--- config.mk ---
export PLATFORM = ihp-sg13g2
export DESIGN_NAME = countdown_timer_bcd
export DESIGN_NICKNAME = d
export VERILOG_FILES = /design/src/rtl/countdown_pkg.sv /design/src/rtl/bcd_down_digit.sv /design/src/rtl/countdown_timer_bcd.sv
export SDC_FILE = /design/constraint.sdc
export NUM_CORES = 1
export LEC_CHECK = 0
export ABC_AREA = 1
export BUFFER_PORTS_ARGS = -buffer_cell sg13g2_buf_2
export CAP_MARGIN = 20
export CORE_MARGIN = 35
export CORE_UTILIZATION = 58
export CTS_BUF_LIST = sg13g2_buf_2 sg13g2_buf_4 sg13g2_buf_8
export DETAILED_ROUTE_END_ITERATION = 6
export PLACE_DENSITY = 0.88
export SKIP_LAST_GASP = 1
export SYNTH_ARGS = -nofsm -noshare
export SYNTH_HDL_FRONTEND = slang
export SYNTH_SLANG_ARGS = --single-unit
--- constraint.sdc ---
create_clock -name clk -period 2.4 [get_ports clk]
set_input_delay 0.48 -clock clk [delete_from_list [all_inputs] [get_ports clk]]
set_output_delay 0.48 -clock clk [all_outputs]
set_load 0.01 [all_outputs]
--- src/rtl/countdown_pkg.sv ---
// Shared types and constants for the mm:ss BCD countdown timer.
package countdown_pkg;

    typedef enum logic [1:0] {
        ST_IDLE  = 2'd0,
        ST_RUN   = 2'd1,
        ST_PAUSE = 2'd2,
        ST_DONE  = 2'd3
    } state_t;

    typedef logic [3:0] bcd_t;

    localparam bcd_t BCD_NINE = 4'd9;

endpackage

--- src/rtl/bcd_down_digit.sv ---
// One BCD down-counting digit: wraps 0 -> MAX with a borrow, clamps loads to MAX.
module bcd_down_digit
    import countdown_pkg::*;
#(
    parameter int MAX = 9
) (
    input  logic clk,
    input  logic rst,
    input  logic en,
    input  logic ld,
    input  bcd_t d,
    output bcd_t q,
    output logic borrow_out
);

    localparam bcd_t MAX_BCD = bcd_t'(MAX);

    bcd_t r_q;
    bcd_t w_d_clamped;

    assign w_d_clamped = (d > MAX_BCD) ? MAX_BCD : d;
    assign borrow_out  = en && (r_q == 4'd0);
    assign q           = r_q;

    always_ff @(posedge clk or negedge rst) begin
        if (!rst) begin
            r_q <= 4'd0;
        end else if (ld) begin
            r_q <= w_d_clamped;
        end else if (en) begin
            r_q <= (r_q == 4'd0) ? MAX_BCD : (r_q - 4'd1);
        end
    end

endmodule

--- src/rtl/countdown_timer_bcd.sv ---
// Loadable mm:ss BCD countdown timer with start/pause/done control, ticked by a clock enable.
module countdown_timer_bcd
    import countdown_pkg::*;
#(
    parameter int MAX_MIN_TENS = 5,
    parameter int MAX_SEC_TENS = 5
) (
    input  logic        clk,
    input  logic        rst,
    input  logic        ce,
    input  logic        ld,
    input  logic [15:0] d,
    input  logic        start,
    input  logic        stop,
    output logic [15:0] q,
    output logic        running,
    output logic        expired,
    output logic        done
);

    state_t      r_state;
    logic        r_running;
    logic        r_expired;
    logic        r_done;

    logic [15:0] w_q;
    logic [4:0]  w_en;
    logic [3:0]  w_borrow;
    logic        w_q_zero;
    logic        w_q_one;
    logic        w_dec;
    logic        w_start_only;
    logic        w_expire_tick;

    assign w_q_zero     = (w_q == 16'h0000);
    assign w_q_one      = (w_q == 16'h0001);
    assign w_start_only = start && !stop;

    // Never decrement 00:00, so the chain cannot underflow.
    assign w_dec   = (r_state == ST_RUN) && !ld && !stop && ce && !w_q_zero;
    assign w_en[0] = w_dec;

    // Digit order: s1, s10, m1, m10 (least significant first).
    for (genvar gi = 0; gi < 4; gi++) begin : g_digit
        localparam int LMAX = (gi % 2 == 0) ? int'(BCD_NINE)
                            : ((gi == 1) ? MAX_SEC_TENS : MAX_MIN_TENS);

        bcd_down_digit #(
            .MAX(LMAX)
        ) u_digit (
            .clk        (clk),
            .rst        (rst),
            .en         (w_en[gi]),
            .ld         (ld),
            .d          (d[gi*4 +: 4]),
            .q          (w_q[gi*4 +: 4]),
            .borrow_out (w_borrow[gi])
        );

        assign w_en[gi+1] = w_en[gi] & w_borrow[gi];
    end

    // A borrow out of the top digit would be a wrap past 00:00; treat it as expiry as well.
    assign w_expire_tick = w_dec && (w_q_one || w_en[4]);

    always_ff @(posedge clk or negedge rst) begin
        if (!rst) begin
            r_state   <= ST_IDLE;
            r_running <= 1'b0;
            r_expired <= 1'b0;
            r_done    <= 1'b0;
        end else begin
            r_done <= 1'b0;
            if (ld) begin
                r_state   <= ST_IDLE;
                r_running <= 1'b0;
                r_expired <= 1'b0;
            end else begin
                case (r_state)
                    ST_IDLE: begin
                        if (w_start_only) begin
                            if (w_q_zero) begin
                                r_state   <= ST_DONE;
                                r_expired <= 1'b1;
                                r_done    <= 1'b1;
                            end else begin
                                r_state   <= ST_RUN;
                                r_running <= 1'b1;
                            end
                        end
                    end
                    ST_RUN: begin
                        if (stop) begin
                            r_state   <= ST_PAUSE;
                            r_running <= 1'b0;
                        end else if (w_expire_tick) begin
                            r_state   <= ST_DONE;
                            r_running <= 1'b0;
                            r_expired <= 1'b1;
                            r_done    <= 1'b1;
                        end
                    end
                    ST_PAUSE: begin
                        if (w_start_only) begin
                            r_state   <= ST_RUN;
                            r_running <= 1'b1;
                        end
                    end
                    ST_DONE: begin
                        r_state <= ST_DONE;
                    end
                    default: begin
                        r_state   <= ST_IDLE;
                        r_running <= 1'b0;
                        r_expired <= 1'b0;
                    end
                endcase
            end
        end
    end

    assign q       = w_q;
    assign running = r_running;
    assign expired = r_expired;
    assign done    = r_done;

endmodule

Yosys cells after proc, flatten, opt, wreduce, memory -nomap -nowiden
Cells that the tools add are included.
{"block": "op_classes", "addsub": 4, "order_cmp": 4, "eq_ne": 11, "mux": 42, "n_bitwise": 4, "n_reduce_logical": 29}
{"cell": "$mux W4", "count": 16}
{"cell": "$ne A3 B3 Y1 const B", "count": 6}
{"cell": "$eq A16 B1 Y1 const B", "count": 1}
{"cell": "$logic_not A16 Y1", "count": 1}
{"cell": "$logic_not A4 Y1", "count": 4}
{"cell": "$mux W1", "count": 16}
{"cell": "$sub A4 B1 Y4 const B", "count": 4}
{"cell": "$mux W2", "count": 6}
{"cell": "$logic_and A1 B1 Y1", "count": 10}
{"cell": "$reduce_and A5 Y1", "count": 2}
{"cell": "$gt A4 B3 Y1 const B", "count": 2}
{"cell": "$gt A4 B4 Y1 const B", "count": 2}
{"cell": "$pmux W2 S4", "count": 1}
{"cell": "$reduce_bool A2 Y1", "count": 4}
{"cell": "$and A1 B1 Y1", "count": 4}
{"cell": "$eq A2 B2 Y1 const B", "count": 2}
{"cell": "$ne A4 B4 Y1 const B", "count": 1}
{"cell": "$pmux W1 S2", "count": 2}
{"cell": "$reduce_bool A4 Y1", "count": 1}
{"cell": "$logic_not A1 Y1", "count": 3}
{"cell": "$pmux W1 S3", "count": 1}
{"cell": "$reduce_and A3 Y1", "count": 1}
{"cell": "$reduce_bool A3 Y1", "count": 1}
{"cell": "$eq A2 B1 Y1 const B", "count": 1}
{"cell": "other kinds (2)", "count": 2}
{"block": "word_totals", "ff_bits": 21, "in_bits": 22, "output_inout_bits": 19, "word_cells": 102}

Longest topological paths before layout
Gate-level depths: netlist of the first run.
{"block": "logic_depth", "word_depth": 19, "ltp_mapped": 10, "mapped_depth_nobuf": 10}

Cells and area by module
A second synthesis of the first run with hierarchy kept.
{"block": "unflattened", "hier_cells": 203, "hier_area_um2": 2627.3}
{"module": "bcd_down_digit (g_digit[0].u_digit ...)", "n_inst": 2, "cells_per_inst": 37, "area_each_um2": 491.7, "seq_area_each_um2": 196.0}
{"module": "bcd_down_digit (g_digit[1].u_digit ...)", "n_inst": 2, "cells_per_inst": 37, "area_each_um2": 484.4, "seq_area_each_um2": 196.0}
{"module": "countdown_timer_bcd", "n_inst": 1, "cells_per_inst": 55, "area_each_um2": 675.0, "seq_area_each_um2": 244.9}

Worst setup path before layout of the first run
Ideal clock, no wire load.
{"block": "synth_path", "kind": "input-to-reg", "start": "in ld", "end": "reg g_digit[3].u_digit.r_q[1]", "setup_time_ps": 128, "arrival_time_ps": 1214, "required_ps": 2272, "path_slack_ps": 1058, "cell_stages": 9, "path_buffers": 2, "cell_sequence": "buf_8 > nor2_2 > nand2_2 > nor2b_2 > nand2_2 > o21ai_1 > buf_4 > nand2_2 > o21ai_1"}
{"block": "synth_via", "elab_chain_len": 12, "elab_cells_between_ends": 13, "classes_between": "1 x mux; 3 x bitwise; 9 x reduce/logical"}
{"element": "start, declared", "line_no": "countdown_timer_bcd.sv:11", "rtl": "input logic ld,"}
{"element": "$logic_not A1 Y1", "line_no": "countdown_timer_bcd.sv:40", "rtl": "assign w_dec = (r_state == ST_RUN) && !ld && !stop && ce && !w_q_zero;"}
{"element": "$logic_and A1 B1 Y1 (4 in a row)", "line_no": "countdown_timer_bcd.sv:40"}
{"element": "$logic_and A1 B1 Y1", "line_no": "bcd_down_digit.sv:22", "rtl": "assign borrow_out = en && (r_q == 4'd0);"}
{"element": "$and A1 B1 Y1", "line_no": "countdown_timer_bcd.sv:60", "rtl": "assign w_en[gi+1] = w_en[gi] & w_borrow[gi];"}
{"element": "$logic_and A1 B1 Y1", "line_no": "bcd_down_digit.sv:22"}
{"element": "$and A1 B1 Y1", "line_no": "countdown_timer_bcd.sv:60"}
{"element": "$logic_and A1 B1 Y1", "line_no": "bcd_down_digit.sv:22"}
{"element": "$and A1 B1 Y1", "line_no": "countdown_timer_bcd.sv:60"}
{"element": "$reduce_bool A2 Y1 (no line)"}
{"element": "end signal, assigned", "line_no": "bcd_down_digit.sv:29", "rtl": "r_q <= w_d_clamped;"}
{"element": "end signal, assigned", "line_no": "bcd_down_digit.sv:31", "rtl": "r_q <= (r_q == 4'd0) ? MAX_BCD : (r_q - 4'd1);"}
{"element": "end, declared", "line_no": "bcd_down_digit.sv:18", "rtl": "bcd_t r_q;"}
Several ways; a longest one is shown, not always the timed one.
A chain may end at the register's enable or synchronous reset.

Worst setup path after layout of the first run
{"block": "layout_path", "start": "in ld", "end": "reg g_digit[3].u_digit.r_q[3]"}
The elaborated chain is that of the path after synthesis.

==> results of run 1 <==
[critical path: cells and delay by family]
kind,cells,cell delay (ps)
compound gates,1,210
buf+inv,2,280
simple gates,7,610
[cell type report]
cell class / instances / area [um2]
clock inverter: 3 / 16.33
sequential: 21 / 1029
timing repair buffer: 47 / 413.7
clock buffer: 5 / 45.36
fill: 178 / 838.3
inverter: 23 / 125.2
multi-input combinational: 121 / 1098
[through the flow]
step                util, %  power, uW  instances  worst slack, ps
floorplan                 -      739.2        169             1058
global placement      74.76      834.0        212            804.8
detailed placement    74.76      849.5        212            710.4
CTS                   76.49      970.4        220            925.3
global route          76.49       1014        220            837.7
finish                76.49      964.5        220            906.8
[power groups by stage]
stage	Combinational (uW)	Clock [uW]	Sequential, uW
floorplan	129	0	610
global placement	232	0	602
detailed placement	243	0	606
CTS	245	128	598
global route	271	139	603
finish	241	125	599
[state kept, by name, indices dropped and copies added (netlist names)]
signal	count
r_state	2
running	1
expired	1
g_digit.u_digit.q	16
done	1
[layout by cell type, fill, tap and decap left out]
master,instances
a21o_1,1
a21oi_1,8
a22oi_1,9
and2_1,1
and3_1,2
buf_1,7
buf_2,45
dfrbpq_1,21
inv_1,26
mux2_1,1
nand2_1,25
nand2_2,5
nand2b_1,3
nand3_1,12
nand4_1,1
nor2_1,17
nor2_2,7
nor2b_1,1
nor2b_2,1
nor3_1,5
nor4_1,1
o21ai_1,19
xnor2_1,2
[cells by family (layout without fill, tap and decap cells)]
logic type | after synthesis | after routing
simple gates | 81 | 81
xor+xnor | 2 | 2
flops | 21 | 21
buf+inv | 27 | 78
compound gates | 37 | 37
mux | 1 | 1
[path summary, 6_finish.rpt]
kind / to / depth (start not counted) / slack (ps) / start
max: g_digit[3].u_digit.q[3] / 10 / 910 / ld
min: g_digit[1].u_digit.q[3] / 2 / 290 / g_digit[1].u_digit.q[3]
max reg2reg: g_digit[3].u_digit.q[3] / 9 / 950 / g_digit[1].u_digit.q[1]
min reg2reg: g_digit[1].u_digit.q[3] / 2 / 290 / g_digit[1].u_digit.q[3]
max in group asynchronous: g_digit[1].u_digit.q[3] / 3 / 1500 / rst
min in group asynchronous: g_digit[2].u_digit.q[1] / 1 / 480 / rst
[layer usage]
metal   vias up  global-route usage (%)
Metal5        -                       0
Metal2      576                   11.09
Metal4        0                  0.3527
Metal3       42                   6.839
Metal1      676                       -
==> results.yml, run 1 <==
timing:
  hold_violations: 0
  worst_pin_slew_ps: 239.0
  setup_viol: 0
  fmax_mhz: 669.7
  min_period_over_period_pct: 62.22
  fin_tns_setup_ps: 0
  drv_slew: 0
  fin_crit_ps: 1493
  rsz0062_at_grt: "no"
  max_slew_margin_pct: 90.47
  fin_skew_ps: 6.921
  whs_ps: 291.5
  drv_fanout: 0
floorplanning:
  start_util_pct: 64.68
  rows: 15
  io_pins: 41
  coreArea_um2: 3565
  die_y_um: 133.1
  die_area_um2: 17700
  fp.dieW_um: 133.1
  nWellTaps: 0
synthesis:
  synth_comb_area_leader: "simple AND/OR/NAND/NOR gates"
  synth_most_common_cell: "nand2_1"
  synth-compound-area-share_pct: 15.41
  syn_area_per_cell_um2: 13.65
  muxShareOfSynthArea_pct: 0.7869
  netlist_instances: 169
  syn-num-nets: 191
  synth.top_cell.area_share_pct: 44.62
  synthSimpleGateAreaFrac_pct: 30.14
  synthFlopType: "dfrbpq_1"
  yosysSeqAreaShare_pct: 44.62
  synth_xor_area_share_pct: 1.259
  synth_top_cell_by_area: "dfrbpq_1"
  ys_ff_latch: 21
  synth_common_cells: "nand2_1, inv_1, dfrbpq_1, o21ai_1, nor2_1"
  synthDistinctLibCells: 25
  ys_top_cells_by_area: "dfrbpq_1, nand2_1, o21ai_1, inv_1, nor2_1"
  synthesis.area_um2: 2306
  yosys_warnings: 1
placement:
  dp_hpwl_mm: 4.861
  portBuffers: 40
  placedInstanceArea_um2: 2665
  place_congestion: 0.5429
drt:
  drc: 0
  wl_metal4_um: 264
  metal2Wirelength_mm: 2.964
  wl_mm: 5.771
  post_drt_wl_per_cell_um: 26.23
  metal3_length_mm: 2.542
  top_layer_used: "Metal4"
  via_per_inst: 5.882
  first_pass_iters: 4
  drtAntennaViolNets: 0
  drt_iter0_drc: 121
  via_count: 1294
clock_tree:
  cts_tree: "built"
  cts_buffers: 5
  cts_sinks: 21
  cts.reportedPaths.clkPinSlew_ps: 70
  ctsLongestPathBuffers: 2
  clock_latency_ps: 200
  post-cts-setup-buffers: 0
  root_buffer: "buf_2"
  cts_hold_buf: 0
  cts_resized: 0
  htreeDepth: 2
final_layout:
  layout.nets: 241
  layout-drive-gt1-share_pct: 26.36
  n_antenna_cell: 0
  stdcell_area_um2: 2727
  area_growth_pct: 18.25
grt:
  grt_use_total_pct: 4.450
  antenna_found_initial: 0
  globalRouteOverflowTotal: 0
  grt_pass1_wl_mm: 8.632
  grt_max_degree: 9
  grt_pass1_vias: 1244
flow_run:
  cap_violations: 0
critical_path:
  critPathLaunchType: "primary input"
  required_ps: 2490
  cp_max_fo: 8
  path_common_cell: "nand2_2"
  cp_slowest_stage_delay_ps: 210
  path_cells: "buf_2 > nor2_2 > nand2_2 > nor2b_2 > nand2_2 > o21ai_1 > buf_1 > nand2_2 > nor2_1 > nor2_1"
  crit_arrival_ps: 1580
  crit_path_top_delay_cell: "o21ai_1"
  path_class: "primary input to flip-flop"
  cp-end-kind: "flip-flop"
pwr:
  seqPwrFrac_pct: 62.1
  netSwitchingPower_uw: 262.8
  swShare_pct: 27.24
  pwr_density_cell_nw_per_um2: 353.7
  p_leak_uw: 0.06571
  p_int_uw: 701.7
  vdd_drop_max_mv: 1.879
  clkPwrFrac_pct: 12.9
  p_comb_share_pct: 25.0
min_path:
  hp-class: "flip-flop to flip-flop"
outcome:
  outcome: "finished clean"
Note: power is estimated with default switching activity, not from simulation.
==> inputs of run 2 (changes only) <==
--- a/config.mk
+++ b/config.mk
@@ -9,10 +9,10 @@
 export BUFFER_PORTS_ARGS = -buffer_cell sg13g2_buf_2
 export CAP_MARGIN = 20
 export CORE_MARGIN = 35
-export CORE_UTILIZATION = 58
+export CORE_UTILIZATION = 54
 export CTS_BUF_LIST = sg13g2_buf_2 sg13g2_buf_4 sg13g2_buf_8
 export DETAILED_ROUTE_END_ITERATION = 6
-export PLACE_DENSITY = 0.88
+export PLACE_DENSITY = 0.83
 export SKIP_LAST_GASP = 1
 export SYNTH_ARGS = -nofsm -noshare
 export SYNTH_HDL_FRONTEND = slang
==> constraint.sdc (replaced) <==
create_clock -name clk -period 1.4 [get_ports clk]
set_input_delay 0.28 -clock clk [delete_from_list [all_inputs] [get_ports clk]]
set_output_delay 0.28 -clock clk [all_outputs]
set_load 0.01 [all_outputs]
==> run 2 against run 1 <==
  * Sequential share of layout area is 0.20 points lower
  * Non-clock buffer count is 2 higher
  * Power is 71% higher
  * Sequential cell count stayed put
  * Setup slack worse by 830 ps
  * Cell count is 0.91% higher
  * Clock skew hardly changed
  * Critical endpoint is now g_digit[2].u_digit.q[2]
==> results.yml, run 2 (synthesized netlist as in run 1, its figures left out) <==
drt:
  metal3_length_mm: 2.445
  wl_mm: 5.555
  first_pass_iters: 4
  post_drt_wl_per_cell_um: 25.02
  drtAntennaViolNets: 0
  wl_metal4_um: 259
  via_per_inst: 5.986
  via_count: 1329
  metal2Wirelength_mm: 2.850
  drc: 0
  drt_iter0_drc: 108
clock_tree:
  cts_sinks: 21
  cts.reportedPaths.clkPinSlew_ps: 70
  cts_hold_buf: 0
  cts_tree: "built"
  cts_buffers: 5
  post-cts-setup-buffers: 0
  htreeDepth: 2
  root_buffer: "buf_2"
  cts_resized: 0
  ctsLongestPathBuffers: 2
  clock_latency_ps: 200
timing:
  fin_skew_ps: 6.729
  fin_crit_ps: 1319
  hold_violations: 0
  min_period_over_period_pct: 94.19
  worst_pin_slew_ps: 226.9
  drv_slew: 0
  max_slew_margin_pct: 90.95
  setup_viol: 0
  fin_tns_setup_ps: 0
  drv_fanout: 0
  finalWorstSetupSlack_ps: 81.28
  fmax_mhz: 758.3
critical_path:
  cp_max_fo: 8
  rr_worst_depth: 8
  required_ps: 1460
  critPathLaunchType: "flip-flop"
  crit_arrival_ps: 1380
  crit-reg2reg-launch: "g_digit[1].u_digit.q[1]"
  path_class: "flip-flop to flip-flop"
  cp-end-kind: "flip-flop"
  r2r-end: "g_digit[2].u_digit.q[2]"
  rrSetupSlack_ps: 80
  crit_path_start: "g_digit[1].u_digit.q[1]"
min_path:
  hold_end: "expired"
  hp-class: "primary input to flip-flop"
  hold_start: "ld"
  whs_path_depth: 2
floorplanning:
  nWellTaps: 0
  io_pins: 41
  rows: 16
  die_y_um: 135.4
  die_area_um2: 18320
  coreArea_um2: 3948
  fp.dieW_um: 135.4
  start_util_pct: 58.41
pwr:
  netSwitchingPower_uw: 438.9
  p_comb_share_pct: 25.2
  swShare_pct: 26.66
  p_leak_uw: 0.09125
  p_int_uw: 1207
  vdd_drop_max_mv: 3.726
  clkPwrFrac_pct: 12.6
  pwr_density_cell_nw_per_um2: 600.5
  seqPwrFrac_pct: 62.2
grt:
  grt_use_total_pct: 4.106
  grt_pass1_wl_mm: 8.308
  grt_pass1_vias: 1275
  grt_max_degree: 9
  globalRouteOverflowTotal: 0
  antenna_found_initial: 0
placement:
  dpl_worst_slack_ps: 90.98
  portBuffers: 40
  placedInstanceArea_um2: 2665
  place_congestion: 0.5309
  dp_hpwl_mm: 4.679
final_layout:
  mostFrequentLayoutCell: "buf_2"
  layout.nets: 243
  stdcell_area_um2: 2742
  area_growth_pct: 18.88
  n_antenna_cell: 0
  largest_reg_flops: 16
  layout-drive-gt1-share_pct: 26.13
  final_cell_mix: "buf_2, inv_1, nand2_1"
outcome:
  outcome: "finished clean"
flow_run:
  cap_violations: 0
[run 2: critical path, cell delays in order, from the launching register on]
cell and delay, ps:
dfrbpq_1 220, nor2_2 90, nand3_1 190, nor2_2 130, inv_1 80, o21ai_1 140
buf_1 190, nand2_1 90, o21ai_1 50
[run 2: layout make-up]
type	instances	area, um2
inverters	23	125.2
clock buffers	5	45.36
clock inverters	3	16.33
fillers	193	1207
flip-flops and latches	21	1029
multi-input cells	121	1098
repair buffers	49	428.2
[run 2: routing by layer]
metal   global-route usage (%)  up-vias  share of wire (%)
Metal5                       0        -                  0
Metal4                       0        0                4.7
Metal3                   6.412       63                 44
Metal2                   10.44      590                 51
Metal1                       -      676                  -
[run 2: worst max-delay path by stage]
stage	slack, ps	end	depth (start not counted)
after floorplan	260	g_digit[3].u_digit.q[1]	9
after global placement	140	g_digit[3].u_digit.q[0]	9
after detailed placement	90	g_digit[2].u_digit.q[2]	9
after global routing	-20	g_digit[3].u_digit.q[0]	8
final	80	g_digit[2].u_digit.q[2]	8
after CTS	110	g_digit[2].u_digit.q[2]	8
[run 2: per-stage QoR]
stage	util, %	hold WS, ps	instances	total power (uW)
6_report	69.44	271.8	222	1646
5_1_grt	69.44	260.1	222	1736
4_1_cts	69.07	270.2	220	1652
3_5_place_dp	67.51	279.7	212	1452
3_3_place_gp	67.51	274.1	212	1432
2_1_floorplan	-	284.4	169	1267
[run 2: power groups by stage]
| stage | Clock (uW) | Combinational, uW | Sequential [uW] |
|---|---|---|---|
| after CTS | 213 | 415 | 1020 |
| after global routing | 237 | 465 | 1030 |
| after floorplan | 0 | 222 | 1050 |
| after global placement | 0 | 399 | 1030 |
| final | 208 | 414 | 1020 |
| after detailed placement | 0 | 413 | 1040 |
==> inputs of run 3 (changes only) <==
--- a/config.mk
+++ b/config.mk
@@ -6,14 +6,15 @@
 export NUM_CORES = 1
 export LEC_CHECK = 0
 export ABC_AREA = 1
-export BUFFER_PORTS_ARGS = -buffer_cell sg13g2_buf_2
 export CAP_MARGIN = 20
-export CORE_MARGIN = 35
-export CORE_UTILIZATION = 54
+export CORE_AREA = 35 35 98 101
 export CTS_BUF_LIST = sg13g2_buf_2 sg13g2_buf_4 sg13g2_buf_8
 export DETAILED_ROUTE_END_ITERATION = 6
-export PLACE_DENSITY = 0.83
+export DIE_AREA = 0 0 133 136
+export DONT_BUFFER_PORTS = 1
+export PLACE_DENSITY = 0.77
 export SKIP_LAST_GASP = 1
+export SLEW_MARGIN = 20
 export SYNTH_ARGS = -nofsm -noshare
 export SYNTH_HDL_FRONTEND = slang
 export SYNTH_SLANG_ARGS = --single-unit
==> run 3 against run 2 <==
  * Cell count is 20% lower
  * Global-route usage is 0.23 points lower
  * Largest power group unchanged
  * Power is 5.7% lower
  * First-iteration DRC count is 41% lower
==> results.yml, run 3 (synthesized netlist as in run 1, its figures left out) <==
critical_path:
  critical-path-top-delay-family: "simple AND/OR/NAND/NOR gates"
  path_cells: "nor2_2 > nand3_1 > nor2_2 > nand2_1 > nand2_2 > o21ai_1 > buf_1 > o21ai_1"
  required_ps: 1460
  rrSetupSlack_ps: 100
  cp_max_fo: 8
  cp-end-kind: "flip-flop"
  path_class: "flip-flop to flip-flop"
  cp_slowest_stage_delay_ps: 270
  critPathLaunchType: "flip-flop"
  crit_arrival_ps: 1370
  crit_buf_inv: 1
  crit_path_top_delay_cell: "dfrbpq_1"
timing:
  fin_crit_ps: 1305
  fmax_mhz: 766.6
  setup_viol: 0
  min_period_over_period_pct: 93.18
  drv_slew: 0
  max_slew_margin_pct: 93.06
  worst_pin_slew_ps: 174.0
  hold_violations: 0
  rsz0062_at_grt: "no"
  drv_fanout: 0
  fin_skew_ps: 3.161
  finalWorstSetupSlack_ps: 95.48
  fin_tns_setup_ps: 0
clock_tree:
  cts_buffers: 5
  cts.reportedPaths.clkPinSlew_ps: 60
  cts_tree: "built"
  root_buffer: "buf_2"
  cts_sinks: 21
  htreeDepth: 2
  clock_latency_ps: 200
  ctsLongestPathBuffers: 2
floorplanning:
  die_y_um: 136
  coreArea_um2: 3803
  die_area_um2: 18090
  start_util_pct: 60.64
  nWellTaps: 0
  fp.dieW_um: 133
  io_pins: 41
  rows: 16
final_layout:
  mostFrequentLayoutCell: "inv_1"
  largest_reg_flops: 16
  area_growth_pct: 2.046
  multi_input_area_um2: 1101
  layout-drive-gt1-share_pct: 12.99
  num-fill-cells: 217
  n_antenna_cell: 0
  seqCellArea_um2: 1032
  final_cell_mix: "inv_1, nand2_1, o21ai_1, dfrbpq_1, nor2_1"
  layout.nets: 198
  final-instance-count-excl-fill: 177
drt:
  top_layer_used: "Metal4"
  drc: 0
  metal3_length_mm: 2.325
  drtAntennaViolNets: 0
  metal2Wirelength_mm: 2.710
  wl_metal4_um: 126
  via_count: 1162
  first_pass_iters: 4
  via_per_inst: 6.565
  wl_mm: 5.161
  drt_iter0_drc: 64
  post_drt_wl_per_cell_um: 29.16
pwr:
  p_leak_uw: 0.09710
  swShare_pct: 26.38
  pwr_density_cell_nw_per_um2: 659.7
  vdd_drop_max_mv: 4.132
  p_comb_share_pct: 17.4
  clkPwrFrac_pct: 13.2
  seqPwrFrac_pct: 69.3
  p_int_uw: 1143
  total_power_uw: 1552
  netSwitchingPower_uw: 409.5
placement:
  dpl_worst_slack_ps: 112.2
  place_congestion: 0.5496
  dp_hpwl_mm: 4.353
  post-place-cells: 169
  portBuffers: 0
outcome:
  outcome: "finished clean"
grt:
  antenna_found_initial: 0
  grt_pass1_wl_mm: 7.632
  grt_use_total_pct: 3.874
  grt_pass1_vias: 1095
  grt_max_degree: 22
  globalRouteOverflowTotal: 0
min_path:
  hp-class: "primary input to flip-flop"
flow_run:
  cap_violations: 0
run 3: cell count changes in the layout (fill, tap and decap cells not counted):
cell	before	now
buf_1	9	2
nor2_1	17	16
buf_2	45	7
dfrbpq_2	0	2
dfrbpq_1	21	19
nor2_2	7	8
run 3: worst register-to-register path: stages (launching register included):
cell,delay (ps)
dfrbpq_1,270
nor2_2,110
nand3_1,160
nor2_2,110
nand2_1,120
nand2_2,60
o21ai_1,80
buf_1,150
o21ai_1,120
run 3: path summary, 6_finish.rpt:
kind,cells after the start,start,end
min in group asynchronous,0,rst,expired
worst max register to register,8,g_digit[1].u_digit.q[0],g_digit[2].u_digit.q[0]
worst max-delay path,8,g_digit[1].u_digit.q[0],g_digit[2].u_digit.q[0]
worst min-delay path,1,ld,expired
max in group asynchronous,0,rst,g_digit[3].u_digit.q[3]
worst min register to register,2,g_digit[3].u_digit.q[3],g_digit[3].u_digit.q[3]
run 3: final cells by class:
type,instances,share of cell area [%]
clock inverters,3,0.6939
repair buffers,4,1.388
flip-flops and latches,21,43.87
inverters,23,5.320
multi-input cells,121,46.80
clock buffers,5,1.928
run 3: power by group through the flow:
stage / clock, uW / combinational, uW / sequential, uW
final: 205 / 271 / 1080
after global routing: 227 / 307 / 1090
after CTS: 211 / 267 / 1080
after detailed placement: 0 / 265 / 1090
after global placement: 0 / 246 / 1080
after floorplan: 0 / 222 / 1050
run 3: what timing repair did:
item,CTS,global route
gates resized for setup,0,3
setup buffers,0,0
hold buffers,0,0
endpoints found under the setup margin,0,3
run 3: stage by stage:
stage	instance area (um2)	util [%]	hold WS, ps
6_report	2353	61.88	134.7
5_1_grt	2353	61.88	125.5
4_1_cts	2346	61.69	138.5
3_5_place_dp	2284	60.07	333.7
3_3_place_gp	2284	60.07	326.1
2_1_floorplan	2306	-	284.4
run 3: routing by layer:
metal,vias up,global-route usage (%)
Metal5,-,0
Metal4,0,0
Metal3,26,6.273
Metal2,547,9.610
Metal1,589,-
